**src/rtl/fifo_rr_arbiter.sv**
```systemverilog
// Round-robin arbiter sharing one fifo producer port among N_REQ producers.
// A grant lasts up to MAX_BURST beats; every new grant costs one idle bubble.

module fifo_rr_arbiter_lane (
    input  logic sel,
    input  logic irdy,
    input  logic f_trdy,
    output logic trdy,
    output logic fwd_irdy
);
    // A non-owner lane is fully masked, so its irdy never reaches its trdy.
    assign fwd_irdy = sel & irdy;
    assign trdy     = sel & irdy & f_trdy;
endmodule

module fifo_rr_arbiter #(
    parameter int  N_REQ     = 4,
    parameter type T_        = logic [2:0],
    parameter int  MAX_BURST = 4,
    localparam int LOGN      = $clog2(N_REQ)
) (
    input  logic             clk,
    input  logic             rst,
    input  logic [N_REQ-1:0] p2a_irdy,
    output logic [N_REQ-1:0] a2p_trdy,
    input  T_                p_data [N_REQ],
    output logic             a2f_irdy,
    input  logic             f2a_trdy,
    output T_                data_out,
    output logic             grant_vld,
    output logic [LOGN-1:0]  grant_id
);
    localparam int CW = $clog2(MAX_BURST + 1);

    typedef enum logic {IDLE, GRANT} state_t;

    state_t          state;
    logic [LOGN-1:0] owner;
    logic [LOGN-1:0] rr_ptr;
    logic [CW-1:0]   burst_cnt;

    logic [N_REQ-1:0] lane_irdy;
    logic [LOGN-1:0]  pick;
    logic [LOGN-1:0]  nxt_owner;
    logic             owner_irdy;
    logic             beat;
    logic             last_beat;
    logic             found;
    int               idx;

    for (genvar i = 0; i < N_REQ; i++) begin : g_lane
        fifo_rr_arbiter_lane u_lane (
            .sel      (grant_vld && (owner == LOGN'(i))),
            .irdy     (p2a_irdy[i]),
            .f_trdy   (f2a_trdy),
            .trdy     (a2p_trdy[i]),
            .fwd_irdy (lane_irdy[i])
        );
    end

    assign a2f_irdy   = |lane_irdy;
    assign data_out   = grant_vld ? p_data[owner] : '0;
    assign owner_irdy = p2a_irdy[owner];
    assign beat       = grant_vld & owner_irdy & f2a_trdy;
    assign last_beat  = (burst_cnt == CW'(MAX_BURST - 1));
    assign nxt_owner  = (owner == LOGN'(N_REQ - 1)) ? '0 : owner + LOGN'(1);

    // First requester at or after rr_ptr, wrapping by compare so N_REQ need not be 2^n.
    always_comb begin
        pick  = rr_ptr;
        found = 1'b0;
        idx   = 0;
        for (int k = 0; k < N_REQ; k++) begin
            idx = int'(rr_ptr) + k;
            if (idx >= N_REQ) idx = idx - N_REQ;
            if (!found && p2a_irdy[idx]) begin
                found = 1'b1;
                pick  = LOGN'(idx);
            end
        end
    end

    always_ff @(posedge clk or negedge rst) begin
        if (!rst) begin
            state     <= IDLE;
            owner     <= '0;
            rr_ptr    <= '0;
            burst_cnt <= '0;
            grant_vld <= 1'b0;
            grant_id  <= '0;
        end else begin
            case (state)
                IDLE: begin
                    if (|p2a_irdy) begin
                        state     <= GRANT;
                        owner     <= pick;
                        grant_id  <= pick;
                        grant_vld <= 1'b1;
                        burst_cnt <= '0;
                    end
                end
                GRANT: begin
                    if (!owner_irdy || (beat && last_beat)) begin
                        state     <= IDLE;
                        rr_ptr    <= nxt_owner;
                        grant_vld <= 1'b0;
                        grant_id  <= '0;
                    end else if (beat) begin
                        burst_cnt <= burst_cnt + CW'(1);
                    end
                end
                default: state <= IDLE;
            endcase
        end
    end
endmodule
```
**config.mk**
```make
export PLATFORM = asap7
export DESIGN_NAME = fifo_rr_arbiter
export DESIGN_NICKNAME = d
export VERILOG_FILES = /design/src/rtl/fifo_rr_arbiter.sv
export SDC_FILE = /design/constraint.sdc
export NUM_CORES = 1
export LEC_CHECK = 0
export ABC_AREA = 0
export BUFFER_PORTS_ARGS = -buffer_cell BUFx3_ASAP7_75t_R
export CAP_MARGIN = 5
export CORE_MARGIN = 1
export CORE_UTILIZATION = 40
export CORNER = TC
export CTS_CLUSTER_SIZE = 25
export DETAILED_ROUTE_END_ITERATION = 7
export PLACE_DENSITY_LB_ADDON = 0.08
export SLEW_MARGIN = 20
export SYNTH_ARGS = -nofsm -noshare
export SYNTH_HDL_FRONTEND = slang
export SYNTH_SLANG_ARGS = --single-unit
```
**constraint.sdc**
```tcl
# times in ps, capacitances in fF
create_clock -name clk -period 640 [get_ports clk]
set_input_delay 128 -clock clk [delete_from_list [all_inputs] [get_ports clk]]
set_output_delay 128 -clock clk [all_outputs]
set_load 1 [all_outputs]
```
==> reports/qor.txt, run 1 <==
number of instances resized during post-cts repair = 0
Die W = 8.06 µm
setup TNS = 0 ps
max-slew violations = 0
Worst slew margin = 0.697
type of origin of the critical path = register
via count = 1,195
max-cap viol count = 0
Vias/cell = 6.10
Root Buffer = BUFx2
Worst-path clk slew = 21 ps
Mean Syn Cell Area = 0.124 µm²
first-pass GRT wire length = 530 µm
Post-Synthesis Cells = 118
FF+latch count, synth = 11
clock sinks = 11
Final Hold Fails = 0
wire length on M4 = 38 µm
Yosys cell types = 35
Antenna Violating Nets Remaining = 0
Layout fillers = 215
Hold Path Class = input pin to async pin
Core Footprint = 35.6 µm²
CTS tree = done
die area = 64.9 µm²
fraction of layout cells with a size suffix above 1 = 0.461
register area = 4.17 µm²
DR pass1 iterations = 2
Die Y = 8.06 µm
most common cell after layout, fill and taps aside = BUFx3
Achievable Freq = 2.23 GHz
crit path time final = 449 ps
port buffer count = 29
R2R Setup Slk = 327 ps
Critical Path End Type = output port
Layout Nets = 172
Routability Congestion = 0.507
Site Rows = 22
Total GRT Usage = 0.0630
status = finished, final reports clean
First DRT Iteration DRCs = 19
Worst R2R Path Depth = 4
Util after Layout = 0.515
r2r startpoint = owner[0]
Hold WS = 79.0 ps
P&R area growth vs syn = 24.8%
Critical Path RT = 512 ps
pwr dens = 8470 mW/mm²
kind of critical path = register to output port
largest net degree at the start of global routing = 14
drc violations = 0
M2 Routed Length = 122 µm
Multi-input gate area = 8.89 µm²
LEAKAGE = 0.0135 µW
clk_skew = 2.81 ps
Ys Warns = 1
RSZ-0062 raised after global routing = false
Total Wirelength = 318 µm
critical path peak fanout = 13
ant diodes = 0
worst reg2reg path endpoint = burst_cnt[2]
worst skew pair latency = 40 ps
final setup fails = 0
post-detail-place hpwl = 255 µm
effective utilization at floorplan = 0.412
sequential share of the synthesized area = 0.284
vias in the first global route = 1,169
IO Count = 30
fin crit share = 0.702
wire length on M3 = 145 µm
post-CTS setup buffer count = 0
CTS Hold Bufs = 0
total gr overflow = 0
wire per inst = 1.62 µm
VDD IR-drop max = 2040 µV
Slew @ Worst Pin = 96.8 ps
CTS Buffer Depth = 2
crit path DAT = 321 ps
H-Tree Depth = 1
synthesized cell area = 14.7 µm²
highest-count cells in the layout ignoring fill and taps = BUFx3, AND2x2, INVx1
clock buffer count from CTS = 3
## Yosys cell counts, drive strengths merged
| master | instances | share of area |
|---|---|---|
| AO21 | 12 | 0.072 |
| OR2 | 5 | 0.030 |
| OA21 | 3 | 0.021 |
| AOI22 | 1 | 0.0099 |
| TIEHI | 1 | 0.0030 |
| AOI211 | 2 | 0.024 |
| AND2 | 17 | 0.11 |
| AOI221 | 1 | 0.014 |
| AO211 | 2 | 0.032 |
| OA211 | 3 | 0.024 |
| AO32 | 2 | 0.016 |
| DFFASRHQN | 11 | 0.28 |
| OAI21 | 1 | 0.0079 |
| XNOR2 | 1 | 0.011 |
| AND3 | 6 | 0.036 |
| NOR2 | 2 | 0.012 |
| BUF | 9 | 0.062 |
| OR4 | 5 | 0.036 |
| AOI21 | 1 | 0.0079 |
| INV | 15 | 0.046 |
| AO221 | 2 | 0.020 |
| OAI22 | 1 | 0.0099 |
| NAND2 | 3 | 0.022 |
| AND4 | 4 | 0.028 |
| OR3 | 4 | 0.025 |
| AND5 | 3 | 0.024 |
| AO31 | 1 | 0.016 |
## layer usage
| layer | vias to the layer above | share of wire | GRT usage |
|---|---|---|---|
| M7 | - | 0 | 0 |
| M2 | 636 | 0.38 | 0.140 |
| M3 | 73 | 0.46 | 0.119 |
| M6 | 0 | 0 | 0 |
| M1 | 474 | - | - |
| M5 | 0 | 0.035 | 0.0245 |
| M4 | 12 | 0.12 | 0.0264 |
## worst max-delay path: stages, from the launching register on
cell and delay (ps):
DFFASRHQNx1 94, INVx1 67, AOI211x1 52, OR3x1 41, INVx1 9, BUFx3 17
## layout make-up
| class | instances | area share |
|---|---|---|
| Timing Repair Buffer | 29 | 0.138 |
| Sequential cell | 11 | 0.228 |
| Multi-Input combinational cell | 82 | 0.485 |
| Tap cell | 44 | 0.0700 |
| Clock buffer | 4 | 0.0159 |
| Tie cell | 11 | 0.0263 |
| Inverter | 15 | 0.0366 |
## flip-flops by register name (all words and copies together) (netlist names)
register and flops:
grant_id 2, owner 2, burst_cnt 3, grant_vld 1, rr_ptr 2, state 1
## report_power, final
group          total [µW]  switching [µW]  leakage, µW  internal [µW]
logic                97.8            43.6       0.0114           54.2
clock network        13.1            6.74     0.000273           6.33
registers            44.4            14.2      0.00183           30.2
total                 155            64.5       0.0135           90.8
## cells by family (layout without fill, tap and decap cells)
group / Yosys count / in the layout / share of synthesized area
AO/OA/AOI/OAI: 32 / 32 / 0.274
buffers and inverters: 24 / 48 / 0.107
XOR/XNOR: 1 / 1 / 0.0109
AND/OR/NAND/NOR: 49 / 49 / 0.321
other: 1 / 11 / 0.00298
flip-flops: 11 / 11 / 0.284
## through the flow
stage | cell area (µm²) | setup slack, ps | power (µW) | instances
global placement | 18.0 | 240 | 143 | 192
CTS | 18.3 | 187 | 157 | 196
floorplan | 15.1 | 289 | 127 | 128
detailed placement | 18.0 | 235 | 143 | 192
finish | 18.3 | 191 | 155 | 196
global route | 18.3 | 172 | 163 | 196
## worst max path at each step
stage	startpoint	end	slack [ps]	cells past startpoint
floorplan	p2a_irdy[1]	a2f_irdy	289	4
global placement	owner[0]	a2f_irdy	240	5
detailed placement	owner[0]	a2f_irdy	235	5
CTS	owner[0]	a2f_irdy	187	5
global route	owner[0]	a2f_irdy	172	5
finish	owner[0]	a2f_irdy	191	5
Power figures use the tool's default switching activity.
==> run 2, diff against run 1 <==
clock period = 460 ps   (was 640 ps; I/O delays follow)
==> reports/qor.txt, run 2 (same netlist as run 1, synthesis figures left out) <==
P&R area growth vs syn = 24.8% (unchanged)
Layout Nets = 172 (unchanged)
status = finished, final reports clean (unchanged)
largest net degree at the start of global routing = 14 (unchanged)
critical path peak fanout = 13 (unchanged)
number of flip-flops under the largest register name = 3 (unchanged)
clk_skew = 3.30 ps (was 2.81 ps)
number of instances resized during post-cts repair = 0 (unchanged)
Vias/cell = 6.11 (was 6.10)
largest reg by FF count = burst_cnt (unchanged)
R2R Setup Slk = 148 ps (was 327 ps)
most common cell after layout, fill and taps aside = BUFx3 (unchanged)
IO Count = 30 (unchanged)
Critical Path End Type = output port (unchanged)
crit path time final = 415 ps
highest-count cells in the layout ignoring fill and taps = BUFx3, AND2x2, INVx1 (unchanged)
LEAKAGE = 0.0135 µW (unchanged)
Hold Path Class = input pin to async pin (unchanged)
vias in the first global route = 1,171 (was 1,169)
Worst slew margin = 0.693 (was 0.697)
total gr overflow = 0 (unchanged)
Total GRT Usage = 0.0627 (was 0.0630)
wire per inst = 1.63 µm (was 1.62 µm)
Buffers & Inverters on Critical Path = 3 (unchanged)
final setup fails = 0 (unchanged)
grt M2 use = 0.137 (was 0.140)
worst reg2reg path endpoint = burst_cnt[2] (unchanged)
fin crit share = 0.903
post-CTS setup buffer count = 0 (unchanged)
max-cap viol count = 0 (unchanged)
first-pass GRT wire length = 519 µm (was 530 µm)
drc violations = 0 (unchanged)
kind of critical path = register to output port (unchanged)
pwr dens = 11,800 mW/mm² (was 8470 mW/mm²)
ant diodes = 0 (unchanged)
setup TNS = 0 ps (unchanged)
grt peak-use layer = M2 (unchanged)
crit path DAT = 323 ps (was 321 ps)
type of origin of the critical path = register (unchanged)
fraction of layout cells with a size suffix above 1 = 0.461 (unchanged)
M4 usage = 0.0289 (was 0.0264)
Post-Place Cell Area = 18.0 µm² (unchanged)
Critical Path RT = 368 ps (was 512 ps)
effective utilization at floorplan = 0.412 (unchanged)
crit-path cells = INVx1 > AOI211x1 > OR3x1 > INVx1 > BUFx3 (unchanged)
RSZ-0062 raised after global routing = false (unchanged)
H-Tree Depth = 1 (unchanged)
port buffer count = 29 (unchanged)
Hold WS = 42.4 ps (was 79.0 ps)
Worst-path clk slew = 23 ps (was 21 ps)
CTS tree = done (unchanged)
post-detail-place hpwl = 256 µm (was 255 µm)
Largest delay share family, worst path = buffers and inverters (was flip-flops)
clock buffer count from CTS = 3 (unchanged)
Final Hold Fails = 0 (unchanged)
Setup WS pre-CTS = 88.9 ps (was 235 ps)
VDD IR-drop max = 2880 µV (was 2040 µV)
CP max-delay cell = DFFASRHQNx1 (unchanged)
Total Wirelength = 320 µm (was 318 µm)
Slew @ Worst Pin = 98.1 ps (was 96.8 ps)
most used cell along the critical path = INVx1 (unchanged)
Layout fillers = 203 (was 215)
Routability Congestion = 0.504 (was 0.507)
Root Buffer = BUFx2 (unchanged)
First DRT Iteration DRCs = 32 (was 19)
CTS Buffer Depth = 2 (unchanged)
total power = 216 µW (was 155 µW)
r2r startpoint = owner[0] (unchanged)
max-slew violations = 0 (unchanged)
worst skew pair latency = 41 ps (was 40 ps)
crit path launch = owner[0] (unchanged)
DR pass1 iterations = 2 (unchanged)
Die W = 8.06 µm (unchanged)
M3 global-route usage = 0.118 (was 0.119)
CTS Hold Bufs = 0 (unchanged)
Core Footprint = 35.6 µm² (unchanged)
clock sinks = 11 (unchanged)
Achievable Freq = 2.41 GHz
Die Y = 8.06 µm (unchanged)
die area = 64.9 µm² (unchanged)
Antenna Violating Nets Remaining = 0 (unchanged)
fin area = 18.3 µm² (unchanged)
via count = 1,197 (was 1,195)
final worst setup slack = 44.6 ps (was 191 ps)
Worst path max stage delay = 94 ps (about the same)
Worst R2R Path Depth = 4 (unchanged)
Site Rows = 22 (unchanged)
-- run 2: power breakdown --
part	total (µW)	switching (µW)	internal, µW
registers	61.6	19.6	42.1
logic	136	60.8	75.4
clock network	18.6	9.78	8.81
-- run 2: how the worst max path moves through the flow --
stage / endpoint / slack (ps) / cells past startpoint
floorplan: data_out[0] / 179 / 5
global placement: a2f_irdy / 96 / 5
detailed placement: a2f_irdy / 89 / 5
CTS: a2f_irdy / 42 / 5
global route: a2f_irdy / 25 / 5
finish: a2f_irdy / 45 / 5
-- run 2: per-layer routing --
metal  share of wire  vias to the layer above  wire length [µm]
M6                 0                        0                 0
M2              0.40                      633               129
M3              0.45                       75               144
M5             0.038                        0                12
M4              0.11                       15                34
M7                 0                        -                 0
M1                 -                      474                 -
-- run 2: layout make-up --
cell class	instances	area, µm²	area share
tie cells	11	0.481	0.0263
repair buffers	29	2.54	0.138
flip-flops and latches	11	4.17	0.228
multi-input cells	82	8.89	0.485
inverters	15	0.671	0.0366
well taps	44	1.28	0.0700
clock buffers	4	0.292	0.0159
-- run 2: worst reg2reg max path: stages, from the launching register on --
cell and delay (ps):
DFFASRHQNx1 94, INVx1 68, AOI211x1 54, OR4x1 57, AO32x1 36
-- run 2: per-stage QoR --
stage / util / instances
2_1_floorplan: - / 128
3_3_place_gp: 0.507 / 192
3_5_place_dp: 0.507 / 192
4_1_cts: 0.515 / 196
5_1_grt: 0.515 / 196
6_report: 0.515 / 196
==> run 3, diff against run 2 <==
CORE_UTILIZATION = 50   (was 40)
GPL_TIMING_DRIVEN = 0   (was not set)
==> reports/qor.txt, run 3 (same netlist as run 1, synthesis figures left out) <==
first-pass GRT wire length = 502 µm (was 519 µm)
wire length on M4 = 29 µm (was 34 µm)
Worst path max stage delay = 65 ps (was 94 ps)
total gr overflow = 0 (unchanged)
total power = 227 µW (was 216 µW)
kind of critical path = register to output port (unchanged)
VDD IR-drop max = 6460 µV (was 2880 µV)
Vias/cell = 6.30 (was 6.11)
ant diodes = 0 (unchanged)
die area = 55.0 µm² (was 64.9 µm²)
number of instances resized during post-cts repair = 0 (unchanged)
Die W = 7.42 µm (was 8.06 µm)
CTS tree = done (unchanged)
Total GRT Usage = 0.0680 (was 0.0627)
highest-count cells in the layout ignoring fill and taps = BUFx3, AND2x2, INVx1 (unchanged)
Multi-input gate area = 8.89 µm² (unchanged)
setup TNS = 0 ps (unchanged)
wire length on M3 = 141 µm (was 144 µm)
Die Y = 7.42 µm (was 8.06 µm)
Root Buffer = BUFx2 (unchanged)
LEAKAGE = 0.0148 µW (was 0.0135 µW)
Util after Layout = 0.692 (was 0.515)
RSZ-0062 raised after global routing = false (unchanged)
CTS Buffer Depth = 2 (unchanged)
critical path peak fanout = 10 (was 13)
fin crit share = 0.772 (was 0.903)
Hold Path Class = input pin to async pin (unchanged)
Layout fillers = 157 (was 203)
max-cap viol count = 0 (unchanged)
Core Footprint = 27.4 µm² (was 35.6 µm²)
final setup fails = 0 (unchanged)
Achievable Freq = 2.82 GHz (was 2.41 GHz)
P&R area growth vs syn = 29.2% (was 24.8%)
Worst slew margin = 0.784 (was 0.693)
post-detail-place hpwl = 251 µm (was 256 µm)
H-Tree Depth = 1 (unchanged)
effective utilization at floorplan = 0.535 (was 0.412)
type of origin of the critical path = register (unchanged)
fraction of layout cells with a size suffix above 1 = 0.488 (was 0.461)
Critical Path RT = 368 ps (about the same)
Layout Nets = 180 (was 172)
final cell count without fillers = 198 (was 196)
Critical Path End Type = output port (unchanged)
Worst-path clk slew = 22 ps (was 23 ps)
Final Hold Fails = 0 (unchanged)
clk_skew = 3.82 ps (was 3.30 ps)
Cell Count Post-Placement = 194 (was 192)
most used cell along the critical path = BUFx3 (was INVx1)
Site Rows = 19 (was 22)
post-CTS setup buffer count = 0 (unchanged)
Hold WS = 41.9 ps (was 42.4 ps)
Routability Congestion = 0.510 (was 0.504)
pwr dens = 12,000 mW/mm² (was 11,800 mW/mm²)
via count = 1,247 (was 1,197)
Worst R2R Path Depth = 5 (was 4)
CP max-delay cell = DFFASRHQNx1 (unchanged)
First DRT Iteration DRCs = 27 (was 32)
port buffer count = 28 (was 29)
crit-path cells = INVx1 > BUFx3 > AO21x1 > OR2x2 > OA211x2 > BUFx3 (was INVx1 > AOI211x1 > OR3x1 > INVx1 > BUFx3)
register area = 4.17 µm² (unchanged)
crit path DAT = 263 ps (was 323 ps)
most common cell after layout, fill and taps aside = BUFx3 (unchanged)
CTS Hold Bufs = 0 (unchanged)
status = finished, final reports clean (unchanged)
number of flip-flops under the largest register name = 3 (unchanged)
worst skew pair latency = 41 ps (about the same)
crit path time final = 355 ps (was 415 ps)
Antenna Violating Nets Remaining = 0 (unchanged)
max-slew violations = 0 (unchanged)
vias in the first global route = 1,191 (was 1,171)
clock buffer count from CTS = 3 (unchanged)
M2 Routed Length = 109 µm (was 129 µm)
Total Wirelength = 299 µm (was 320 µm)
largest reg by FF count = burst_cnt (unchanged)
drc violations = 0 (unchanged)
Slew @ Worst Pin = 69.1 ps (was 98.1 ps)
IO Count = 30 (unchanged)
largest net degree at the start of global routing = 12 (was 14)
DR pass1 iterations = 2 (unchanged)
clock sinks = 11 (unchanged)
wire per inst = 1.51 µm (was 1.63 µm)
## run 3: cell type report
type | count | area share
plain buffers | 9 | 0.0477
clock buffers | 4 | 0.0154
inverters | 15 | 0.0354
multi-input cells | 82 | 0.469
flip-flops and latches | 11 | 0.220
well taps | 38 | 0.0584
tie cells | 11 | 0.0254
repair buffers | 28 | 0.129
## run 3: final timing paths
path                         startpoint  slack (ps)           end
max                            owner[0]         105   data_out[1]
min                                 rst          42     rr_ptr[0]
max reg2reg                    owner[0]         216   grant_id[1]
min reg2reg                burst_cnt[1]          80  burst_cnt[1]
max in group asynchronous           rst         401   grant_id[0]
min in group clk           burst_cnt[1]          80  burst_cnt[1]
## run 3: metrics by stage
step	setup slack (ps)	instance area (µm²)
after floorplan	179	15.1
after global placement	148	18.7
after detailed placement	145	18.7
after CTS	104	19.0
after global routing	95.3	19.0
final	105	19.0
## run 3: critical path: cells and delay by family, from the launching register on
family          cells  cell delay [ps]
simple gates        1               22
compound gates      2               59
buf+inv             3               76
flops               1               65
## run 3: metal layers
metal / share of wire / vias to the layer above / GRT usage
M7: 0 / - / 0
M6: 0 / 0 / 0
M5: 0.064 / 2 / 0.0340
M4: 0.097 / 23 / 0.0283
M3: 0.47 / 77 / 0.127
M2: 0.36 / 655 / 0.145
M1: - / 490 / -
## run 3: report_power, final
group	internal (µW)	switching [µW]
sequential	42.0	9.81
combinational	84.5	72.5
clock	8.80	9.27
